File: src/rtl/bmp_uart_sender.sv
// bmp_uart_sender: streams a 4-bit grayscale frame from the SDRAM read FIFO
// out over UART as a 24-bit bottom-up .bmp file. It sends a 54-byte header,
// then expands each pixel nibble g into three identical bytes {g,g} (B,G,R).
//
// tx handshake: a byte is launched only from SEND and only while tx_ready=1.
// tx_trigger is high for exactly one cycle and tx_data holds until the next
// trigger. After a trigger the block waits for tx_ready to fall (WAIT_BUSY)
// and then to rise again (WAIT_IDLE), so at most one byte is ever in flight.
module bmp_uart_sender #(
    parameter int IMG_WIDTH  = 800,
    parameter int IMG_HEIGHT = 600,
    parameter int RD_LATENCY = 1
) (
    input  logic        clk_in,
    input  logic        rst_n,
    input  logic        start,
    output logic        busy,
    output logic        done,
    output logic        pix_rd,
    input  logic [15:0] pix_in,
    output logic [7:0]  tx_data,
    output logic        tx_trigger,
    input  logic        tx_ready
);

    localparam logic [31:0] ROW_BYTES = 32'(3 * IMG_WIDTH);
    localparam logic [31:0] IMG_SIZE  = ROW_BYTES * 32'(IMG_HEIGHT);
    localparam logic [31:0] FILE_SIZE = 32'd54 + IMG_SIZE;
    localparam int GROUPS = IMG_WIDTH / 4;
    localparam int GW     = (GROUPS > 1) ? $clog2(GROUPS) : 1;
    localparam int RW     = $clog2(IMG_HEIGHT + 1);

    typedef enum logic [2:0] {
        S_IDLE, S_SEND, S_WAIT_BUSY, S_WAIT_IDLE, S_FETCH, S_WAIT_PIX, S_FIN
    } state_e;

    state_e        state_q, state_d;
    logic          hdr_q, hdr_d;        // 1 while the header is being sent
    logic [5:0]    hidx_q, hidx_d;      // header byte index 0..53
    logic [1:0]    rgb_q, rgb_d;        // copy of the current pixel, 0..2
    logic [1:0]    psel_q, psel_d;      // pixel within the group, 0..3
    logic [GW-1:0] grp_q, grp_d;
    logic [RW-1:0] row_q, row_d;
    logic [1:0]    lat_q, lat_d;
    logic [15:0]   pix_q, pix_d;
    logic [7:0]    tx_data_q, tx_data_d;
    logic          tx_trig_q, tx_trig_d;
    logic [3:0]    nib;

    // Header byte lookup: little-endian fields, all constant at elaboration.
    function automatic logic [7:0] hdr_byte(input logic [5:0] idx);
        logic [31:0] w;
        logic [5:0]  base;
        logic [5:0]  off;
        w    = 32'd0;
        base = 6'd0;
        if (idx < 6'd2)       begin w = 32'h0000_4D42; base = 6'd0;  end
        else if (idx < 6'd6)  begin w = FILE_SIZE;      base = 6'd2;  end
        else if (idx < 6'd10) begin w = 32'd0;          base = 6'd6;  end
        else if (idx < 6'd14) begin w = 32'd54;         base = 6'd10; end
        else if (idx < 6'd18) begin w = 32'd40;         base = 6'd14; end
        else if (idx < 6'd22) begin w = 32'(IMG_WIDTH);  base = 6'd18; end
        else if (idx < 6'd26) begin w = 32'(IMG_HEIGHT); base = 6'd22; end
        else if (idx < 6'd28) begin w = 32'd1;          base = 6'd26; end
        else if (idx < 6'd30) begin w = 32'd24;         base = 6'd28; end
        else if (idx < 6'd34) begin w = 32'd0;          base = 6'd30; end
        else if (idx < 6'd38) begin w = IMG_SIZE;       base = 6'd34; end
        else if (idx < 6'd42) begin w = 32'd2835;       base = 6'd38; end
        else if (idx < 6'd46) begin w = 32'd2835;       base = 6'd42; end
        off = idx - base;
        w   = w >> {off[1:0], 3'b000};
        return w[7:0];
    endfunction

    assign nib = pix_q[{psel_q, 2'b00} +: 4];

    // State and datapath registers; reset aborts any transfer at once.
    always_ff @(posedge clk_in or negedge rst_n) begin
        if (!rst_n) begin
            state_q   <= S_IDLE;
            hdr_q     <= 1'b0;
            hidx_q    <= '0;
            rgb_q     <= '0;
            psel_q    <= '0;
            grp_q     <= '0;
            row_q     <= '0;
            lat_q     <= '0;
            pix_q     <= '0;
            tx_data_q <= '0;
            tx_trig_q <= 1'b0;
        end else begin
            state_q   <= state_d;
            hdr_q     <= hdr_d;
            hidx_q    <= hidx_d;
            rgb_q     <= rgb_d;
            psel_q    <= psel_d;
            grp_q     <= grp_d;
            row_q     <= row_d;
            lat_q     <= lat_d;
            pix_q     <= pix_d;
            tx_data_q <= tx_data_d;
            tx_trig_q <= tx_trig_d;
        end
    end

    // Next-state logic: byte handshake, header/pixel sequencing and counters.
    always_comb begin
        state_d   = state_q;
        hdr_d     = hdr_q;
        hidx_d    = hidx_q;
        rgb_d     = rgb_q;
        psel_d    = psel_q;
        grp_d     = grp_q;
        row_d     = row_q;
        lat_d     = lat_q;
        pix_d     = pix_q;
        tx_data_d = tx_data_q;
        tx_trig_d = 1'b0;
        case (state_q)
            S_IDLE: begin
                if (start) begin
                    state_d = S_SEND;
                    hdr_d   = 1'b1;
                    hidx_d  = '0;
                    grp_d   = '0;
                    row_d   = '0;
                    rgb_d   = '0;
                    psel_d  = '0;
                end
            end
            S_SEND: begin
                if (tx_ready) begin
                    tx_trig_d = 1'b1;
                    tx_data_d = hdr_q ? hdr_byte(hidx_q) : {nib, nib};
                    state_d   = S_WAIT_BUSY;
                end
            end
            S_WAIT_BUSY: begin
                if (!tx_ready) state_d = S_WAIT_IDLE;
            end
            S_WAIT_IDLE: begin
                if (tx_ready) begin
                    if (hdr_q) begin
                        if (hidx_q == 6'd53) begin
                            hdr_d   = 1'b0;
                            state_d = S_FETCH;
                        end else begin
                            hidx_d  = hidx_q + 6'd1;
                            state_d = S_SEND;
                        end
                    end else if (rgb_q != 2'd2) begin
                        rgb_d   = rgb_q + 2'd1;
                        state_d = S_SEND;
                    end else if (psel_q != 2'd3) begin
                        rgb_d   = 2'd0;
                        psel_d  = psel_q + 2'd1;
                        state_d = S_SEND;
                    end else if (grp_q != GW'(GROUPS - 1)) begin
                        grp_d   = grp_q + 1'b1;
                        state_d = S_FETCH;
                    end else begin
                        // End of a row: the transfer ends once every row is out.
                        grp_d   = '0;
                        row_d   = row_q + 1'b1;
                        state_d = (row_q == RW'(IMG_HEIGHT - 1)) ? S_FIN : S_FETCH;
                    end
                end
            end
            S_FETCH: begin
                lat_d   = 2'd1;
                rgb_d   = 2'd0;
                psel_d  = 2'd0;
                state_d = S_WAIT_PIX;
            end
            S_WAIT_PIX: begin
                // Capture exactly RD_LATENCY cycles after the pix_rd pulse.
                if (lat_q == 2'(RD_LATENCY)) begin
                    pix_d   = pix_in;
                    state_d = S_SEND;
                end else begin
                    lat_d = lat_q + 2'd1;
                end
            end
            S_FIN: begin
                state_d = S_IDLE;
            end
            default: state_d = S_IDLE;
        endcase
    end

    assign busy       = (state_q != S_IDLE);
    assign done       = (state_q == S_FIN);
    assign pix_rd     = (state_q == S_FETCH);
    assign tx_data    = tx_data_q;
    assign tx_trigger = tx_trig_q;

endmodule

File: config.mk
export PLATFORM = asap7
export DESIGN_NAME = bmp_uart_sender
export DESIGN_NICKNAME = d
export VERILOG_FILES = /design/src/rtl/bmp_uart_sender.sv
export SDC_FILE = /design/constraint.sdc
export NUM_CORES = 1
export LEC_CHECK = 0
export BUFFER_PORTS_ARGS = -buffer_cell BUFx2_ASAP7_75t_R
export CAP_MARGIN = 25
export CORE_MARGIN = 1
export CORE_UTILIZATION = 40
export CORNER = BC
export DETAILED_ROUTE_END_ITERATION = 16
export GPL_TIMING_DRIVEN = 0
export PLACE_DENSITY = 0.71
export SLEW_MARGIN = 20
export SYNTH_ARGS = -nofsm -noshare
export SYNTH_HDL_FRONTEND = slang
export SYNTH_SLANG_ARGS = --single-unit
File: constraint.sdc
# times in ps, capacitances in fF
create_clock -name clk_in -period 449 [get_ports clk_in]
set_clock_uncertainty 10 [all_clocks]
set_input_delay 22.45 -clock clk_in [delete_from_list [all_inputs] [get_ports clk_in]]
set_output_delay 22.45 -clock clk_in [all_outputs]
set_load 1 [all_outputs]
==> reports/results.ini, run 1 <==
[synth]
synthTopCellsByArea = DFFASRHQNx1 37%, AO21x1 6.1%, NOR2x1 4.2%
async_reset_ff_share_pct = 100
synth_cell_types = 43
netlist_area_um2 = 60.0
synth.ff_latch_count = 59
netlist_top_cells_count = 59 x DFFASRHQNx1, 43 x INVx1, 42 x AO21x1
yosysMostFrequentCell = DFFASRHQNx1
synth_top_cell_area_share_pct = 37.3
synth_top_area_cell = DFFASRHQNx1
synthFlopType = DFFASRHQNx1
synth.avg_cell_area_um2 = 0.135
synth_cells = 444
yosys_warnings = 1
ys_seq_area_share_pct = 37.3

[placed_design]
io_buffers = 31
dpl.hpwl_um = 876
gp_congestion = 0.543

[cts]
post-cts-setup-buffers = 0
h-tree-depth = 3
clk_pin_slew_worst_paths_ps = 15
cts_buffers = 9
cts.sinks = 59
cts_tree = built
cts_root_buf = BUFx4
cts_buffer_depth = 2
clk_latency_ps = 46

[sta]
rsz0062_at_grt = no
worstMarginPinSlew_ps = 201
slew_viol_final = 0
setup_tns_ps = 0
finalSetupViolations = 0
period_share_pct = 50.6
relSlewSlack_pct = 37.3
final_hold_viol_count = 0
fin_crit_ps = 227
fmax_mhz = 4400

[critical_path]
crit_buf_inv = 2
end_kind = flip-flop
crit_required_ps = 472
worstPathCellList = INVx1 > AND3x1 > BUFx2 > AO221x1 > XOR2x1 > AND2x4
crit_arrival_ps = 250
worstSetupPathType = flip-flop to flip-flop
slowest_delay_ps = 58
critical-path-top-delay-family = flip-flops
slowest_stage = DFFASRHQNx1
worstPathMaxFanout = 10
cp-start-kind = flip-flop

[power_and_ir_drop]
powerDensity_nw_per_um2 = 13800
leakage_nw = 38.8
max-vdd-ir-drop_v = 0.00269
p_total_uw = 1000

[routing]
num_vias = 4779
postRouteAntennaNets = 0
m3_length_um = 627
finalWirelength_um = 1230
viasPerCell = 7.02
top_layer = M5
firstDrtPassIters = 4
drc = 0
drt_iter0_markers = 190
drt-m2-wl_um = 469
wl_per_cell_um = 1.81
dr_wl_m4_um = 105

[die]
chipWidth_um = 14.2
die_area_um2 = 203
coreArea_um2 = 148
rows = 45
ioPinCount = 32
die_h_um = 14.2
start_util_pct = 40.5

[grt]
grt_pass1_vias = 4221
grtUsageTotal_pct = 7.56
overflow = 0
grt_pass1_wl_um = 1970
grt_max_degree = 60

[hold_path]
hold_path.class = input pin to flip-flop

[flow_run]
cap_violations = 0

[final_layout]
area_growth_pct = 20.4
drive_above_1_share_pct = 38.4
final_nets = 606
n_antenna_cell = 0

[outcome]
status = finished clean

-- stage by stage --
stage | setup WS [ps] | std cells | instance area, um^2 | util, % | hold slack (ps)
after floorplan | 243 | 502 | 62.5 | - | -4.45
after global placement | 226 | 623 | 67.4 | 45.5 | 27.2
after detailed placement | 225 | 623 | 67.4 | 45.5 | 27.4
after CTS | 222 | 672 | 71.6 | 48.3 | 0.308
after global routing | 217 | 681 | 72.3 | 48.7 | 0.0668
final | 222 | 681 | 72.3 | 48.7 | 2.01
-- routing by layer --
layer  track usage [%]  up-vias
M2                17.5     2663
M4                2.06       43
M6                   0        0
M5                1.81        0
M1                   -     1821
M3                15.4      252
M7                   0        -
-- report_power, final --
part | switching (mW) | internal, mW | total (mW)
Sequential | 0.0565 | 0.255 | 0.312
Combinational | 0.265 | 0.261 | 0.526
Clock | 0.0754 | 0.0867 | 0.162
Total | 0.397 | 0.603 | 1.00
-- flip-flops by register name, indices dropped and copies added, names as in the netlist, 3 cells and up --
signal	flops
grp_q	8
hidx_q	6
pix_q	16
row_q	10
state_q	3
tx_data	8
-- cell usage in the layout (no fill, tap or decap), types with 2 or more instances in the layout --
cell / n
AOI211x1: 2
TIEHIx1: 59
NAND2x2: 2
AO32x1: 2
AO21x1: 42
AND2x2: 21
AND5x1: 10
BUFx4: 9
INVx3: 2
OA31x2: 5
BUFx6f: 5
OA21x2: 20
DFFASRHQNx1: 59
AND3x1: 26
INVx1: 43
OAI21x1: 10
BUFx4f: 3
OR2x2: 11
OA22x2: 7
AND4x1: 16
OR3x1: 16
BUFx3: 7
AO31x2: 8
OR5x1: 7
BUFx2: 91
OR4x1: 10
BUFx12: 2
NOR2x1: 29
OA211x2: 21
AOI21x1: 6
NAND2x1: 24
-- worst paths after layout --
check	from	endpoint	slack (ps)	cells after the start
worst max-delay path	state_q[0]	grp_q[7]	222	6
worst min-delay path	pix_in[1]	pix_q[1]	2	4
worst max register to register	state_q[0]	grp_q[7]	222	6
worst min register to register	row_q[7]	row_q[7]	35	1
max in group asynchronous	rst_n	pix_q[9]	385	1
min in group asynchronous	rst_n	grp_q[5]	3	1
-- tightest hold or removal path: stages --
cell    delay, ps
BUFx2          10
BUFx2          12
BUFx2          12
AO21x1         14
-- cell families (layout without fill, tap and decap cells) --
kind of cell | count (synthesis) | after routing | share of synthesized area [%]
flip-flops | 59 | 59 | 37.3
adder cells (fa/ha/maj) | 1 | 1 | 0.219
XOR/XNOR | 2 | 2 | 0.559
AO/OA/AOI/OAI | 129 | 129 | 25.8
other | 1 | 59 | 0.0729
buffers and inverters | 75 | 164 | 7.99
AND/OR/NAND/NOR | 177 | 177 | 28.1
-- cell type report --
cell class | count | area (um^2)
Tie cell | 59 | 2.58
Clock buffer | 13 | 1.53
Buffer | 31 | 2.86
Timing Repair Buffer | 73 | 5.32
Tap cell | 90 | 2.62
Clock inverter | 3 | 0.233
Multi-Input combinational cell | 309 | 32.8
Fill cell | 738 | 76.0
Inverter | 44 | 1.94
Sequential cell | 59 | 22.4
-- timing repair --
item / in CTS / in global routing
resized for setup: 0 / 0
hold buffers: 33 / 9
endpoints found under the hold margin: 17 / 9
(Power assumes the default switching activity.)
==> run 2: changes to the inputs <==
Settings changed: ABC_AREA set to 1, PLACE_DENSITY 0.71 to 0.73.
Clock period 449 ps to 195 ps, I/O delays scaled along.
==> reports/results.ini, run 2 <==
[grt]
m4_usage_pct = 2.01  ; was 2.06%
grt-busiest-layer = M2  ; unchanged
overflow = 0  ; unchanged
use_m2_pct = 16.9  ; was 17.5%
use_m3_pct = 16.3  ; was 15.4%
grt_max_degree = 60  ; unchanged
grt_pass1_vias = 4620  ; was 4,221
grt_pass1_wl_um = 2110  ; was 1970 um
grtUsageTotal_pct = 7.75  ; was 7.56%

[final_layout]
fin_area_um2 = 83.3  ; was 72.3 um^2
final_cells = 791  ; was 681
largest_reg_flops = 16  ; unchanged
n_antenna_cell = 0  ; unchanged
area_growth_pct = 35.1  ; was 20.4%
final_nets = 716  ; was 606
max_flop_register = pix_q  ; unchanged
final_cell_mix = 103 x BUFx2, 70 x NAND2x1, 59 x DFFASRHQNx1, 59 x TIEHIx1, 48 x NOR2x1  ; was 91 x BUFx2, 59 x DFFASRHQNx1, 59 x TIEHIx1
reg_top3 = pix_q x16, row_q x10  ; unchanged
layout_commonest_cell = BUFx2  ; unchanged
drive_above_1_share_pct = 41.1  ; was 38.4%

[sta]
worstMarginPinSlew_ps = 254  ; was 201 ps
rsz0062_at_grt = yes  ; was no
final_hold_viol_count = 5  ; was 0
finalSetupViolations = 53  ; was 0
slew_viol_final = 0  ; unchanged
setup_tns_ps = -457  ; was 0 ps
timing.hold.ws_ps = -3.34  ; was 2.01 ps
setup_ws_ps = -17.8  ; was 222 ps
relSlewSlack_pct = 20.6  ; was 37.3%
period_share_pct = 109  ; was 50.6%
fmax_mhz = 4700  ; was 4400 MHz
fin_crit_ps = 213  ; was 227 ps

[critical_path]
worstSetupPathType = flip-flop to flip-flop  ; unchanged
cp-start-kind = flip-flop  ; unchanged
crit_required_ps = 219  ; was 472 ps
critical-path-top-delay-family = simple AND/OR/NAND/NOR gates  ; was flip-flops
worstPathMaxFanout = 3  ; was 10
end_kind = flip-flop  ; unchanged
crit_buf_inv = 3  ; was 2
slowest_stage = DFFASRHQNx1  ; unchanged
cp_num_cells = 9  ; was 6
worst_r2r_path_depth = 9  ; was 6
worstPathCellList = INVx1 > NOR2x1 > NAND2x1 > INVx2 > AOI21x1 > NOR3x2 > NAND2x2 > BUFx12f > AND3x4  ; was INVx1 > AND3x1 > BUFx2 > AO221x1 > XOR2x1 > AND2x4
crit_arrival_ps = 237  ; was 250 ps
rrSetupSlack_ps = -18  ; was 222 ps
slowest_delay_ps = 46  ; was 58 ps

[power_and_ir_drop]
leakage_nw = 49.4  ; was 38.8 nW
clockPowerShare_pct = 12.3  ; was 16.2%
max-vdd-ir-drop_v = 0.00758  ; was 0.00269 V
p_switching_mw = 1.26  ; was 397 uW
pwr-share-seq_pct = 22.5  ; was 31.2%
sw_frac_of_total_pct = 44.5  ; was 39.7%
combPwrFrac_pct = 65.2  ; was 52.6%
powerDensity_nw_per_um2 = 33900  ; was 13,800 nW/um^2
p_int_mw = 1.57  ; was 603 uW

[hold_path]
hold_path.class = input pin to asynchronous set/reset pin  ; was input pin to flip-flop

[die]
chipWidth_um = 14.4  ; was 14.2 um
start_util_pct = 41.0  ; was 40.5%
die_h_um = 14.4  ; was 14.2 um
die_area_um2 = 208  ; was 203 um^2
rows = 45  ; unchanged
ioPinCount = 32  ; unchanged
coreArea_um2 = 150  ; was 148 um^2

[routing]
postRouteAntennaNets = 0  ; unchanged
viasPerCell = 6.20  ; was 7.02
finalWirelength_um = 1300  ; was 1230 um
drt_iter0_markers = 94  ; was 190
wl_per_cell_um = 1.64  ; was 1.81 um
num_vias = 4902  ; was 4,779
firstDrtPassIters = 4  ; unchanged
drc = 0  ; unchanged

[synth]
synthTopCellsByArea = DFFASRHQNx1 36%, NAND2x1 12%, OAI21x1 8.3%  ; was DFFASRHQNx1 37%, AO21x1 6.1%, NOR2x1 4.2%
synthFlopType = DFFASRHQNx1  ; unchanged
yosys_warnings = 1  ; unchanged
synth_top_cell_area_share_pct = 36.3  ; was 37.3%
synth.ff_latch_count = 59  ; unchanged
async_reset_ff_share_pct = 100  ; unchanged
synth_cell_types = 33  ; was 43
synth_top_area_cell = DFFASRHQNx1  ; unchanged
netlist_area_um2 = 61.7  ; was 60.0 um^2
synth.avg_cell_area_um2 = 0.130  ; was 0.135 um^2
netlist_top_cells_count = 82 x NAND2x1, 59 x DFFASRHQNx1, 55 x NOR2x1  ; was 59 x DFFASRHQNx1, 43 x INVx1, 42 x AO21x1
yosysMostFrequentCell = NAND2x1  ; was DFFASRHQNx1
synth_cells = 475  ; was 444
ys_seq_area_share_pct = 36.3  ; was 37.3%

[cts]
clk_latency_ps = 47  ; was 46 ps
cts_tree = built  ; unchanged
cts.sinks = 59  ; unchanged
cts_buffers = 9  ; unchanged
clk_pin_slew_worst_paths_ps = 17  ; was 15 ps
cts_buffer_depth = 2  ; unchanged
h-tree-depth = 3  ; unchanged
cts_root_buf = BUFx4  ; unchanged

[flow_run]
cap_violations = 0  ; unchanged

[outcome]
status = complete, but fails checks  ; was finished clean
violations = hold timing, setup timing

[placed_design]
gp_congestion = 0.531  ; was 0.543
io_buffers = 31  ; unchanged
placed_area_um2 = 69.7  ; was 67.4 um^2
dpl.hpwl_um = 828  ; was 876 um
place_inst = 654  ; was 623
place_ws_ps = -57.0  ; was 225 ps

-- run 2: metrics by stage --
| stage | util, % | total power [mW] |
|---|---|---|
| floorplan | - | 1.87 |
| global placement | 46.4 | 2.04 |
| detailed placement | 46.4 | 2.06 |
| CTS | 54.1 | 2.74 |
| global route | 55.5 | 2.93 |
| finish | 55.5 | 2.82 |
-- run 2: cells by family after synthesis --
| family | count (synthesis) | synth area share (%) |
|---|---|---|
| compound gates | 137 | 24.3 |
| xor+xnor | 9 | 2.34 |
| buf+inv | 77 | 7.49 |
| flops | 59 | 36.3 |
| other cells | 1 | 0.0709 |
| simple gates | 192 | 29.6 |
-- run 2: metal layers --
layer	vias up	wire length, um	share of wire [%]
M1	1919	-	-
M2	2701	468	36
M3	248	688	53
M4	34	106	8.2
M5	0	34	2.6
M6	0	0	0
M7	-	0	0
-- run 2: cell type report --
type / count / area [um^2]
timing repair buffer: 152 / 12.4
buffer: 24 / 3.12
fill: 681 / 66.9
sequential: 59 / 22.4
clock buffer: 11 / 1.17
multi-input combinational: 338 / 36.0
clock inverter: 5 / 0.452
inverter: 53 / 2.64
tap: 90 / 2.62
tie: 59 / 2.58
-- run 2: worst register-to-register path, delay by kind of cell, from the launching register on --
family          cells  stage delay (ps)
compound gates      1               17
flops               1               46
simple gates        5               87
buf+inv             3               40
-- run 2: timing repair --
| action | in CTS | in global routing |
|---|---|---|
| gates resized for setup | 45 | 26 |
| hold buffers | 66 | 2 |
| gates cloned | 3 | 2 |
| setup buffers | 38 | 11 |
| pin swaps | 21 | 27 |
| hold endpoints to repair | 35 | 6 |
| setup endpoints to repair | 54 | 55 |
-- run 2: path summary, 6_finish.rpt --
kind | from | end
setup / recovery | rgb_q[0] | grp_q[6]
hold reg to reg | row_q[1] | row_q[1]
hold / removal | rst_n | tx_trigger
max in group asynchronous | rst_n | state_q[0]
min in group clk_in | pix_in[11] | pix_q[11]
setup reg to reg | rgb_q[0] | grp_q[6]
-- run 2: power groups by stage --
stage	Clock (mW)	Combinational [mW]	Sequential [mW]
final	0.348	1.84	0.636
after global placement	0	1.40	0.644
after global routing	0.367	1.92	0.642
after detailed placement	0	1.41	0.646
after floorplan	0	1.24	0.636
after CTS	0.350	1.75	0.634
